[config.mk]
export PLATFORM = ihp-sg13g2
export DESIGN_NAME = downsample_scheduler_flat
export DESIGN_NICKNAME = d
export VERILOG_FILES = /design/src/rtl/downsample_scheduler_if.sv /design/src/rtl/downsample_scheduler.sv /design/src/flat_wrapper.sv
export SDC_FILE = /design/constraint.sdc
export NUM_CORES = 1
export LEC_CHECK = 0
export BUFFER_PORTS_ARGS = -buffer_cell sg13g2_buf_2
export CORE_UTILIZATION = 65
export DETAILED_ROUTE_END_ITERATION = 10
export PLACE_DENSITY_LB_ADDON = 0.05
export SLEW_MARGIN = 20
export SYNTH_ARGS = -nofsm -noshare
export SYNTH_HDL_FRONTEND = slang
export SYNTH_SLANG_ARGS = --single-unit
[constraint.sdc]
create_clock -name clk -period 6.2 [get_ports clk]
set_input_delay 1.86 -clock clk [delete_from_list [all_inputs] [get_ports clk]]
set_output_delay 1.86 -clock clk [all_outputs]
set_load 0.05 [all_outputs]
[src/rtl/downsample_scheduler_if.sv]
// Feature-map buffer port bundle: ifmap read request/response and ofmap write channels.
// The scheduler connects through master and the SRAM wrappers connect through slave.
interface downsample_scheduler_if #(
   parameter int RD_ADDR_W = 10,
   parameter int WR_ADDR_W = 9,
   parameter int DATA_W    = 8
);
   logic                 rd_req_valid;
   logic                 rd_req_ready;
   logic [RD_ADDR_W-1:0] rd_addr;
   logic                 rd_rsp_valid;
   logic [DATA_W-1:0]    rd_rsp_data;
   logic                 wr_valid;
   logic                 wr_ready;
   logic [WR_ADDR_W-1:0] wr_addr;
   logic [DATA_W-1:0]    wr_data;

   modport master (
      output rd_req_valid, rd_addr, wr_valid, wr_addr, wr_data,
      input  rd_req_ready, rd_rsp_valid, rd_rsp_data, wr_ready
   );

   modport slave (
      input  rd_req_valid, rd_addr, wr_valid, wr_addr, wr_data,
      output rd_req_ready, rd_rsp_valid, rd_rsp_data, wr_ready
   );
endinterface

[src/rtl/downsample_scheduler.sv]
// Fractional-stride nearest-neighbour downsample sequencer: one ifmap read, one ofmap write per pixel.
// Build option DOWNSAMPLE_ROUND_NEAREST_EN selects round-half-up source indexing instead of floor.
//
//   state | meaning
//   IDLE  | waiting for start
//   REQ   | read request presented, waiting for rd_req_ready
//   WAIT  | read outstanding, waiting for rd_rsp_valid
//   WRITE | write presented, waiting for wr_ready
//   DONE  | one-cycle completion pulse
module downsample_scheduler #(
   parameter int HIN       = 27,
   parameter int HOUT      = 19,
   parameter int DATA_W    = 8,
   parameter int FRAC_W    = 8,
   parameter int STRIDE_Q  = 370,
   parameter int RD_ADDR_W = $clog2(HIN*HIN),
   parameter int WR_ADDR_W = $clog2(HOUT*HOUT)
) (
   input  logic clk,
   input  logic rst,
   input  logic start,
   output logic busy,
   output logic done,
   downsample_scheduler_if.master fm
);
   localparam int ACC_W = $clog2(HOUT*STRIDE_Q) + 1;
   localparam int CNT_W = $clog2(HOUT);
   localparam int SRC_W = $clog2(HIN);
   localparam int Q_W   = ACC_W - FRAC_W + 1;
   localparam logic [CNT_W-1:0] LAST = CNT_W'(HOUT-1);

   typedef enum logic [2:0] {IDLE, REQ, WAIT, WRITE, DONE} state_t;

   state_t state, state_nxt;

   logic [CNT_W-1:0]     out_row, out_col, row_nxt, col_nxt;
   logic [ACC_W-1:0]     row_acc, col_acc, row_acc_nxt, col_acc_nxt;
   logic                 last;
   logic [RD_ADDR_W-1:0] rd_addr_nxt;
   logic [WR_ADDR_W-1:0] wr_addr_nxt;

   function automatic logic [SRC_W-1:0] src_of(input logic [ACC_W-1:0] acc);
      logic [ACC_W:0] sum;
      logic [Q_W-1:0] q;
`ifdef DOWNSAMPLE_ROUND_NEAREST_EN
      sum = {1'b0, acc} + (ACC_W+1)'(2**(FRAC_W-1));
`else
      sum = {1'b0, acc};
`endif
      q = Q_W'(sum >> FRAC_W);
      if (q > Q_W'(HIN-1))
         return SRC_W'(HIN-1);
      return q[SRC_W-1:0];
   endfunction

   // Coordinates and addresses of the pixel after the current one.
   always_comb begin
      last = (out_row == LAST) && (out_col == LAST);
      if (out_col == LAST) begin
         col_nxt     = '0;
         col_acc_nxt = '0;
         row_nxt     = out_row + 1'b1;
         row_acc_nxt = row_acc + ACC_W'(STRIDE_Q);
      end else begin
         col_nxt     = out_col + 1'b1;
         col_acc_nxt = col_acc + ACC_W'(STRIDE_Q);
         row_nxt     = out_row;
         row_acc_nxt = row_acc;
      end
      rd_addr_nxt = RD_ADDR_W'(src_of(row_acc_nxt)) * RD_ADDR_W'(HIN)
                  + RD_ADDR_W'(src_of(col_acc_nxt));
      wr_addr_nxt = WR_ADDR_W'(row_nxt) * WR_ADDR_W'(HOUT) + WR_ADDR_W'(col_nxt);
   end

   always_ff @(posedge clk) begin
      if (rst)
         state <= IDLE;
      else
         state <= state_nxt;
   end

   always_comb begin
      state_nxt = state;
      case (state)
         IDLE:    if (start)           state_nxt = REQ;
         REQ:     if (fm.rd_req_ready) state_nxt = WAIT;
         WAIT:    if (fm.rd_rsp_valid) state_nxt = WRITE;
         WRITE:   if (fm.wr_ready)     state_nxt = last ? DONE : REQ;
         DONE:                         state_nxt = IDLE;
         default:                      state_nxt = IDLE;
      endcase
   end

   always_comb begin
      busy            = (state == REQ) || (state == WAIT) || (state == WRITE);
      done            = (state == DONE);
      fm.rd_req_valid = (state == REQ);
      fm.wr_valid     = (state == WRITE);
   end

   // Addresses are loaded on entry to REQ so they are stable before either valid rises.
   always_ff @(posedge clk) begin
      if (rst) begin
         out_row    <= '0;
         out_col    <= '0;
         row_acc    <= '0;
         col_acc    <= '0;
         fm.rd_addr <= '0;
         fm.wr_addr <= '0;
         fm.wr_data <= '0;
      end else begin
         case (state)
            IDLE: if (start) begin
               out_row    <= '0;
               out_col    <= '0;
               row_acc    <= '0;
               col_acc    <= '0;
               fm.rd_addr <= '0;
               fm.wr_addr <= '0;
            end
            WAIT: if (fm.rd_rsp_valid)
               fm.wr_data <= DATA_W'(fm.rd_rsp_data);
            WRITE: if (fm.wr_ready && !last) begin
               out_row    <= row_nxt;
               out_col    <= col_nxt;
               row_acc    <= row_acc_nxt;
               col_acc    <= col_acc_nxt;
               fm.rd_addr <= rd_addr_nxt;
               fm.wr_addr <= wr_addr_nxt;
            end
            default: ;
         endcase
      end
   end
endmodule

[src/flat_wrapper.sv]
// flat-port wrapper written by rule: the top's interface ports become plain ports
module downsample_scheduler_flat 
#(
   parameter int HIN       = 27,
   parameter int HOUT      = 19,
   parameter int DATA_W    = 8,
   parameter int FRAC_W    = 8,
   parameter int STRIDE_Q  = 370,
   parameter int RD_ADDR_W = $clog2(HIN*HIN),
   parameter int WR_ADDR_W = $clog2(HOUT*HOUT)
)
  (clk, rst, start, busy, done, fm_rd_req_valid, fm_rd_addr, fm_wr_valid, fm_wr_addr, fm_wr_data, fm_rd_req_ready, fm_rd_rsp_valid, fm_rd_rsp_data, fm_wr_ready);
  downsample_scheduler_if #(.RD_ADDR_W(RD_ADDR_W), .WR_ADDR_W(WR_ADDR_W), .DATA_W(DATA_W)) fm_i ();
  input  logic clk;
  input  logic rst;
  input  logic start;
  output logic busy;
  output logic done;
  output wire logic [$bits(fm_i.rd_req_valid)-1:0] fm_rd_req_valid;
  output wire logic [$bits(fm_i.rd_addr)-1:0] fm_rd_addr;
  output wire logic [$bits(fm_i.wr_valid)-1:0] fm_wr_valid;
  output wire logic [$bits(fm_i.wr_addr)-1:0] fm_wr_addr;
  output wire logic [$bits(fm_i.wr_data)-1:0] fm_wr_data;
  input wire logic [$bits(fm_i.rd_req_ready)-1:0] fm_rd_req_ready;
  input wire logic [$bits(fm_i.rd_rsp_valid)-1:0] fm_rd_rsp_valid;
  input wire logic [$bits(fm_i.rd_rsp_data)-1:0] fm_rd_rsp_data;
  input wire logic [$bits(fm_i.wr_ready)-1:0] fm_wr_ready;
  assign fm_rd_req_valid = fm_i.rd_req_valid;
  assign fm_rd_addr = fm_i.rd_addr;
  assign fm_wr_valid = fm_i.wr_valid;
  assign fm_wr_addr = fm_i.wr_addr;
  assign fm_wr_data = fm_i.wr_data;
  assign fm_i.rd_req_ready = fm_rd_req_ready;
  assign fm_i.rd_rsp_valid = fm_rd_rsp_valid;
  assign fm_i.rd_rsp_data = fm_rd_rsp_data;
  assign fm_i.wr_ready = fm_wr_ready;
  downsample_scheduler #(.HIN(HIN), .HOUT(HOUT), .DATA_W(DATA_W), .FRAC_W(FRAC_W), .STRIDE_Q(STRIDE_Q), .RD_ADDR_W(RD_ADDR_W), .WR_ADDR_W(WR_ADDR_W)) u_core (.clk(clk), .rst(rst), .start(start), .busy(busy), .done(done), .fm(fm_i));
endmodule
==> results of run 1 <==
## worst max-delay path, delay by kind of cell (launching register included)
family	cells	cell delay, ps
buf+inv	2	380
flops	1	240
simple gates	1	420
## metrics by stage
stage | cell area, sq um | worst slack (ps) | hold WS [ps] | std cells | power (mW)
after global placement | 10800 | 3110 | 288 | 876 | 0.636
after floorplan | 10700 | 3300 | 290 | 852 | 0.623
after CTS | 11300 | 2950 | 300 | 907 | 0.968
final | 11300 | 2970 | 297 | 907 | 0.963
after detailed placement | 10800 | 3020 | 291 | 876 | 0.638
after global routing | 11300 | 2750 | 314 | 907 | 0.996
## final cells by class
type / count / share of cell area (%)
clock buffers: 17 / 3.48
clock inverters: 14 / 0.677
inverters: 25 / 1.21
multi-input cells: 619 / 54.5
flip-flops and latches: 66 / 28.7
tie cells: 66 / 4.25
repair buffers: 100 / 7.15
## registers in the layout, indices dropped and copies added (netlist names)
| register | count |
|---|---|
| u_core.fm.wr_addr | 9 |
| u_core.out_col | 5 |
| u_core.fm.rd_addr | 10 |
| u_core.col_acc | 13 |
| u_core.state | 3 |
| u_core.out_row | 5 |
| u_core.fm.wr_data | 8 |
| u_core.row_acc | 13 |
## cell usage in the layout, fill, tap and decap left out, types with 2 or more instances in the layout
cell / instances
nor4_1: 14
nand2_1: 68
mux2_1: 4
nor2b_1: 8
or3_1: 8
nand3b_1: 4
nor2_1: 83
buf_8: 16
inv_1: 39
o21ai_1: 66
and2_1: 20
xor2_1: 7
buf_1: 56
a21oi_1: 93
or4_1: 7
nor3_1: 24
dfrbpq_1: 66
and3_1: 5
buf_2: 44
nor2_2: 2
a21o_1: 15
a22oi_1: 26
a21oi_2: 2
and4_1: 4
nand4_1: 14
xnor2_1: 46
nor4_2: 5
a221oi_1: 20
nand3_1: 46
or2_1: 6
tiehi: 66
nand2b_1: 20
## power breakdown
group	total, mW	internal [mW]	switching (mW)
logic	0.0514	0.0138	0.0375
registers	0.582	0.580	0.00184
clock network	0.330	0.201	0.129
## per-layer routing
layer | vias up | track usage [%] | share of wire, %
Metal5 | - | 0 | 0.12
Metal4 | 4 | 0.0176 | 5.1
Metal3 | 212 | 16.1 | 42
Metal2 | 2683 | 29.4 | 53
Metal1 | 2972 | - | -
## worst paths after layout
path	startpoint	to	slack [ps]	cells after the start
worst max-delay path	u_core.state[1]	fm_wr_valid	2970	3
worst min register to register	u_core.fm.wr_addr[7]	u_core.fm.wr_addr[7]	300	2
worst max register to register	u_core.out_col[1]	u_core.fm.rd_addr[9]	3020	14
worst min-delay path	u_core.fm.wr_addr[7]	u_core.fm.wr_addr[7]	300	2
## cells by family after synthesis
| family | Yosys count | share of synthesized area [%] |
|---|---|---|
| and+or+nand+nor | 340 | 30.0 |
| AOI/OAI and AO/OA | 222 | 21.9 |
| buffers and inverters | 101 | 8.14 |
| DFF | 66 | 31.7 |
| xor gates and xnor gates | 53 | 7.54 |
| muxes | 4 | 0.711 |
| other | 1 | 0.0711 |
==> impl_metrics.toml, run 1 <==
[run_status]
status = "finished with violations"
failed_checks = "max-fanout violations"

[clock_network]
cts_setup_buffers = 0
clockBufferDepth = 2
insertion_delay_ps = 330
clock-sinks = 66
postCtsResizedCells = 0
cts_hold_buffers = 0
cts_tree = "built"
clock_tree.root_cell = "buf_4"
clkTransAtPathRegs_ps = 30
htree_levels = 4
cts_buffers = 17

[drt]
metal4_length_mm = 1.05
routed-wl-metal3_mm = 8.55
remaining_drc_errors = 0
wire_per_inst_um = 22.7
firstDrtPassIters = 4
drtIter0Drc = 402
viasPerCell = 6.47
wl_mm = 20.5
antenna_left = 0
via_count = 5871
wl_metal2_mm = 10.9

[timing]
fmax_mhz = 310
finClkSkew_ps = 5.75
relSlewSlack_pct = 80.2
post-route-period-util_pct = 52.1
drv_fanout = 1
layout_min_cycle_time_ps = 3230
hold_viol = 0
finalSetupTns_ps = 0
tightest_slew_ps = 497
drv_slew = 0
setup_violations = 0
rsz0062_at_grt = "false"

[logic_synthesis]
synthFlopType = "dfrbpq_1"
synth_common_cells = "a21oi_1, nor2_1, nand2_1"
yosys.cell_types.count = 35
synth_top_area_share_pct = 31.7
yosysMostFrequentCell = "a21oi_1"
yosysSeqAreaShare_pct = 31.7
syn_avg_cell_area_sq_um = 13.0
synth.largest_area_cell = "dfrbpq_1"
yosys_warnings = 1
syn_area_sq_mm = 0.0102
synthTopCellsByArea = "dfrbpq_1, a21oi_1, xnor2_1"
synth_seq_cells = 66
syn-instance-count = 787

[cells_and_area]
nFillCells = 749
syn2layout_area_growth_pct = 10.3
regArea_sq_mm = 0.00323
final_nets = 909
drive_above_1_share_pct = 7.94
utilization_pct = 74.6
antennaDiodeCount = 0
multi_input_area_sq_mm = 0.00614

[floorplan]
core_area_sq_mm = 0.0151
pin_count = 45
die_y_um = 160
initial_core_util_pct = 67.6
tap-cell-count = 0
design.die.area_sq_mm = 0.0257
fp-row-count = 32
die_w_um = 160

[global_route]
grtUsageTotal_pct = 11.0
grt_max_degree = 17
antenna_found_initial = 0
overflow = 0
first_global_vias = 5490
grt_pass1_wl_mm = 34.0

[flow_run]
maxCapViolCount = 0

[worst_setup_path]
crit_path_top_delay_cell = "nor3_1"
slowest_delay_ps = 420
worst_setup_path_start_kind = "flop"
cp_max_fo = 8
crit_chain = "inv_1 > nor3_1 > buf_2"
cp.required_ps = 4340
cp.arrival_ps = 1370
crit_path_end_kind = "output pin"
path_class = "reg2out"

[pwr]
p_leak_nw = 288
vdd_drop_max_uv = 2280
power_density_mw_per_mm2 = 85.5

[hold_path]
hp-class = "reg2reg"

[placement]
routabilityCongestion = 0.505
place_hpwl_mm = 16.2
port_buffers = 44
Power figures use the tool's default switching activity.
==> run 2, diff against run 1 <==
Settings changed: ABC_AREA from default to 1, CORE_UTILIZATION 65 to 60.
Clock period 6.2 ns to 3.1 ns, I/O delays scaled along.
==> impl_metrics.toml, run 2 <==
[logic_synthesis]
syn_avg_cell_area_sq_um = 13.0
synth_common_cells = "nand2_1, inv_1, a21oi_1"
synth.largest_area_cell = "dfrbpq_1"
synthTopCellsByArea = "dfrbpq_1, a21oi_1, nand2_1"
yosys_warnings = 1
synthFlopType = "dfrbpq_1"
yosysMostFrequentCell = "nand2_1"
synth_seq_cells = 66
yosysSeqAreaShare_pct = 40.0
synth_top_area_share_pct = 40.0
syn_area_sq_mm = 0.00808
syn-instance-count = 622
yosys.cell_types.count = 33

[clock_network]
htree_levels = 4
cts_tree = "built"
clockBufferDepth = 2
insertion_delay_ps = 330
clock_tree.root_cell = "buf_4"
cts_buffers = 17
cts_hold_buffers = 0
clock-sinks = 66
clkTransAtPathRegs_ps = 40

[drt]
wl_metal2_mm = 8.83
viasPerCell = 5.49
wire_per_inst_um = 19.0
via_count = 4362
routed-wl-metal3_mm = 5.48
firstDrtPassIters = 4
metal4_length_um = 763
antenna_left = 0
wl_mm = 15.1
drtIter0Drc = 302
remaining_drc_errors = 0

[global_route]
first_global_vias = 4154
grtUsageTotal_pct = 8.94
grt_max_degree = 17
overflow = 0
grt_pass1_wl_mm = 24.0
antenna_found_initial = 0

[timing]
relSlewSlack_pct = 86.1
drv_fanout = 1
layout_min_cycle_time_ps = 2960
drv_slew = 0
hold_ws_ps = 286
hold_viol = 0
finClkSkew_ps = 6.55
post-route-period-util_pct = 95.4
fmax_mhz = 338
setup_violations = 0
rsz0062_at_grt = "true"
tightest_slew_ps = 349

[pwr]
switchingPower_mw = 0.609
p_int_mw = 1.73
p_leak_nw = 253
power_density_mw_per_mm2 = 241
vdd_drop_max_uv = 3980
p_comb_share_pct = 19.1
pwr-share-seq_pct = 52.8
p_clk_share_pct = 28.1
swShare_pct = 26.0

[floorplan]
tap-cell-count = 0
initial_core_util_pct = 61.6
core_area_sq_mm = 0.0131
pin_count = 45
die_w_um = 151
fp-row-count = 30
die_y_um = 151
design.die.area_sq_mm = 0.0228

[cells_and_area]
finalInstanceArea_sq_mm = 0.00971
final_cell_mix = "inv_1, nand2_1, a21oi_1, tiehi, dfrbpq_1"
reg.largest.list = "u_core.col_acc (13), u_core.row_acc (13), u_core.fm.rd_addr (10)"
syn2layout_area_growth_pct = 20.2
drive_above_1_share_pct = 16.4
final_common_cell = "inv_1"
final_nets = 797
antennaDiodeCount = 0

[placement]
postPlaceCellArea_sq_mm = 0.00899
place_hpwl_mm = 11.5
port_buffers = 44
routabilityCongestion = 0.497

[worst_setup_path]
cp.arrival_ps = 3170
cp_max_fo = 5
worst_setup_path_start_kind = "flop"
r2r_cells = 32
crit_path_top_delay_cell = "dfrbpq_2"
cp.required_ps = 3310
crit_path_end_kind = "flop"
r2r_slack_ps = 140
path_common_cell = "nand2_2"
path_class = "reg2reg"
slowest_delay_ps = 210

[hold_path]
min_path_cells = 2
hp-class = "reg2reg"

[flow_run]
maxCapViolCount = 0

[run_status]
status = "finished with violations"
failed_checks = "max-fanout violations"
[run 2: cell types whose count changed after synthesis, sizes merged, moves of 14 or more]
cell    previous run  this run
a21oi             95        79
a221oi            20         0
and2              20         1
buf               76        18
inv               25        85
nand2             68       111
nor2              85        71
nor4              19         1
o21ai             66        31
xnor2             46        21
[run 2: area by class of cell]
class	instances	area, sq um
Timing Repair Buffer	95	784
Multi-Input combinational cell	452	4270
Clock inverter	14	76.2
Sequential cell	66	3240
Clock buffer	17	392
Fill cell	675	3410
Inverter	85	472
Tie cell	66	479
[run 2: stage by stage]
stage	cells	util (%)	setup WS, ps	setup TNS [ps]	power [mW]
final	795	74.0	143	0	2.34
after global routing	795	74.0	-82.4	-208	2.45
after CTS	772	72.1	37.6	0	2.35
after detailed placement	741	68.5	57.4	0	1.69
after global placement	741	68.5	157	0	1.68
after floorplan	687	-	609	0	1.56
[run 2: logic make-up after synthesis]
kind of cell,synth area share (%)
DFF,40.0
and+or+nand+nor,30.1
xor gates and xnor gates,5.93
AOI/OAI and AO/OA,16.0
other,0.0899
buffers and inverters,7.84
[run 2: power by group through the flow]
| stage | combinational, mW | clock (mW) | sequential (mW) |
|---|---|---|---|
| 6_report | 0.448 | 0.658 | 1.24 |
| 5_1_grt | 0.502 | 0.710 | 1.24 |
| 4_1_cts | 0.449 | 0.669 | 1.24 |
| 3_5_place_dp | 0.447 | 0 | 1.25 |
| 3_3_place_gp | 0.435 | 0 | 1.25 |
| 2_1_floorplan | 0.280 | 0 | 1.28 |
[run 2: critical path: cells and delay by family, from the launching register on]
family	cells	cell delay, ps
flip-flops	1	210
AO/OA/AOI/OAI	2	250
buffers and inverters	5	420
AND/OR/NAND/NOR	25	1960
[run 2: layer usage]
| layer | vias to the layer above | part of all wire [%] | track usage [%] |
|---|---|---|---|
| Metal1 | 2346 | - | - |
| Metal4 | 0 | 5.1 | 0.102 |
| Metal5 | - | 0 | 0 |
| Metal3 | 129 | 36 | 12.3 |
| Metal2 | 1887 | 59 | 24.8 |
[run 2: path summary, 6_finish.rpt]
check	start	to
setup / recovery	u_core.out_col[3]	u_core.fm.rd_addr[9]
hold / removal	u_core.fm.wr_data[3]	u_core.fm.wr_data[3]
setup reg to reg	u_core.out_col[3]	u_core.fm.rd_addr[9]
hold reg to reg	u_core.fm.wr_data[3]	u_core.fm.wr_data[3]
[run 2: repair_timing]
action,in CTS,in global routing
resized for setup,0,19
endpoints found under the setup margin,0,7
setup buffers,0,23
==> run 3, diff against run 2 <==
Settings changed: CORE_ASPECT_RATIO from default to 1.5, CORE_UTILIZATION 60 to 65, PLACE_DENSITY from default to 0.91, PLACE_DENSITY_LB_ADDON 0.05 to default.
Clock period 3.1 ns to 3.65 ns, I/O delays scaled along.
==> impl_metrics.toml, run 3 (synthesis results as in run 2) <==
[clock_network]
insertion_delay_ps = 330
clock_tree.root_cell = "buf_4"
clock-sinks = 66
clkTransAtPathRegs_ps = 30
cts_setup_buffers = 0
clockBufferDepth = 2
htree_levels = 4
cts_buffers = 17
postCtsResizedCells = 0
cts_hold_buffers = 0
cts_tree = "built"

[pwr]
vdd_drop_max_uv = 3140
power_density_mw_per_mm2 = 211
p_leak_nw = 214
fin_total_pwr_mw = 1.99

[cells_and_area]
antennaDiodeCount = 0
final_common_cell = "inv_1"
utilization_pct = 78.6
fin_cells = 768
multi_input_area_sq_mm = 0.00420
finalInstanceArea_sq_mm = 0.00943
nFillCells = 518
final_cell_mix = "inv_1, nand2_1, a21oi_1, dfrbpq_1, tiehi"
syn2layout_area_growth_pct = 16.7
reg.largest.list = "u_core.col_acc (13), u_core.row_acc (13), u_core.fm.rd_addr (10)"
regArea_sq_mm = 0.00323
drive_above_1_share_pct = 14.1
final_nets = 770

[hold_path]
hold_start = "u_core.fm.wr_data[2]"
hp-class = "reg2reg"

[global_route]
grt_pass1_wl_mm = 24.3
antenna_found_initial = 0
grtUsageTotal_pct = 9.79
grt_max_degree = 17
overflow = 0
first_global_vias = 4101

[drt]
antenna_left = 0
remaining_drc_errors = 0
via_count = 4303
viasPerCell = 5.60
firstDrtPassIters = 4
wire_per_inst_um = 19.0
wl_mm = 14.6
drtIter0Drc = 258

[floorplan]
fp-row-count = 35
die_y_um = 172
design.die.area_sq_mm = 0.0216
tap-cell-count = 0
core_area_sq_mm = 0.0120
pin_count = 45
initial_core_util_pct = 67.3
die_w_um = 126

[worst_setup_path]
crit_path_end_kind = "flop"
r2r_start = "u_core.out_col[3]"
crit_buf_inv = 2
path_class = "reg2reg"
cp_max_fo = 7
crit_path_top_delay_cell = "nand4_1"
path_common_cell = "nand2_2"
worst_setup_path_start_kind = "flop"
cp.required_ps = 3860
crit_start = "u_core.out_col[3]"
crit_family = "simple AND/OR/NAND/NOR gates"
slowest_delay_ps = 420
cp.arrival_ps = 3430

[placement]
place_hpwl_mm = 11.6
pre_cts_ws_ps = 527
dp.cells = 737
routabilityCongestion = 0.510
postPlaceCellArea_sq_mm = 0.00896
port_buffers = 44

[timing]
fin_ws_ps = 426
hold_ws_ps = 286
drv_fanout = 1
setup_violations = 0
relSlewSlack_pct = 79.7
layout_min_cycle_time_ps = 3220
finClkSkew_ps = 8.90
hold_viol = 0
tightest_slew_ps = 508
drv_slew = 0
fmax_mhz = 310
rsz0062_at_grt = "false"
post-route-period-util_pct = 88.3
finalSetupTns_ps = 0

[run_status]
failed_checks = "max-fanout violations"
status = "finished with violations"

[flow_run]
maxCapViolCount = 0
## run 3: power by group
| part | switching [mW] | internal (mW) |
|---|---|---|
| sequential | 0.0161 | 1.03 |
| clock | 0.212 | 0.341 |
| combinational | 0.289 | 0.0956 |
## run 3: path summary, 6_finish.rpt
kind / endpoint / slack [ps] / cells after the start
setup reg to reg: u_core.fm.rd_addr[9] / 430 / 31
hold / removal: u_core.fm.wr_data[2] / 290 / 2
setup / recovery: u_core.fm.rd_addr[9] / 430 / 31
hold reg to reg: u_core.fm.wr_data[2] / 290 / 2
## run 3: worst register-to-register path, delay by kind of cell, from the launching register on
kind                   cells  stage delay [ps]
AOI/OAI and AO/OA          2              210
buffers and inverters      2              200
DFF                        1              220
and+or+nand+nor           27             2470
## run 3: cell type report
type / count / share of cell area [%]
Sequential cell: 66 / 34.3
Tie cell: 66 / 5.08
Multi-Input combinational cell: 452 / 44.6
Clock buffer: 17 / 4.16
Inverter: 85 / 5.00
Timing Repair Buffer: 68 / 6.08
Clock inverter: 14 / 0.808
## run 3: routing by layer
layer / track usage (%) / wire (um) / share of wire (%)
Metal2: 29.7 / 8730 / 60
Metal3: 11.6 / 4900 / 34
Metal4: 0.376 / 948 / 6.5
Metal5: 0 / 0 / 0
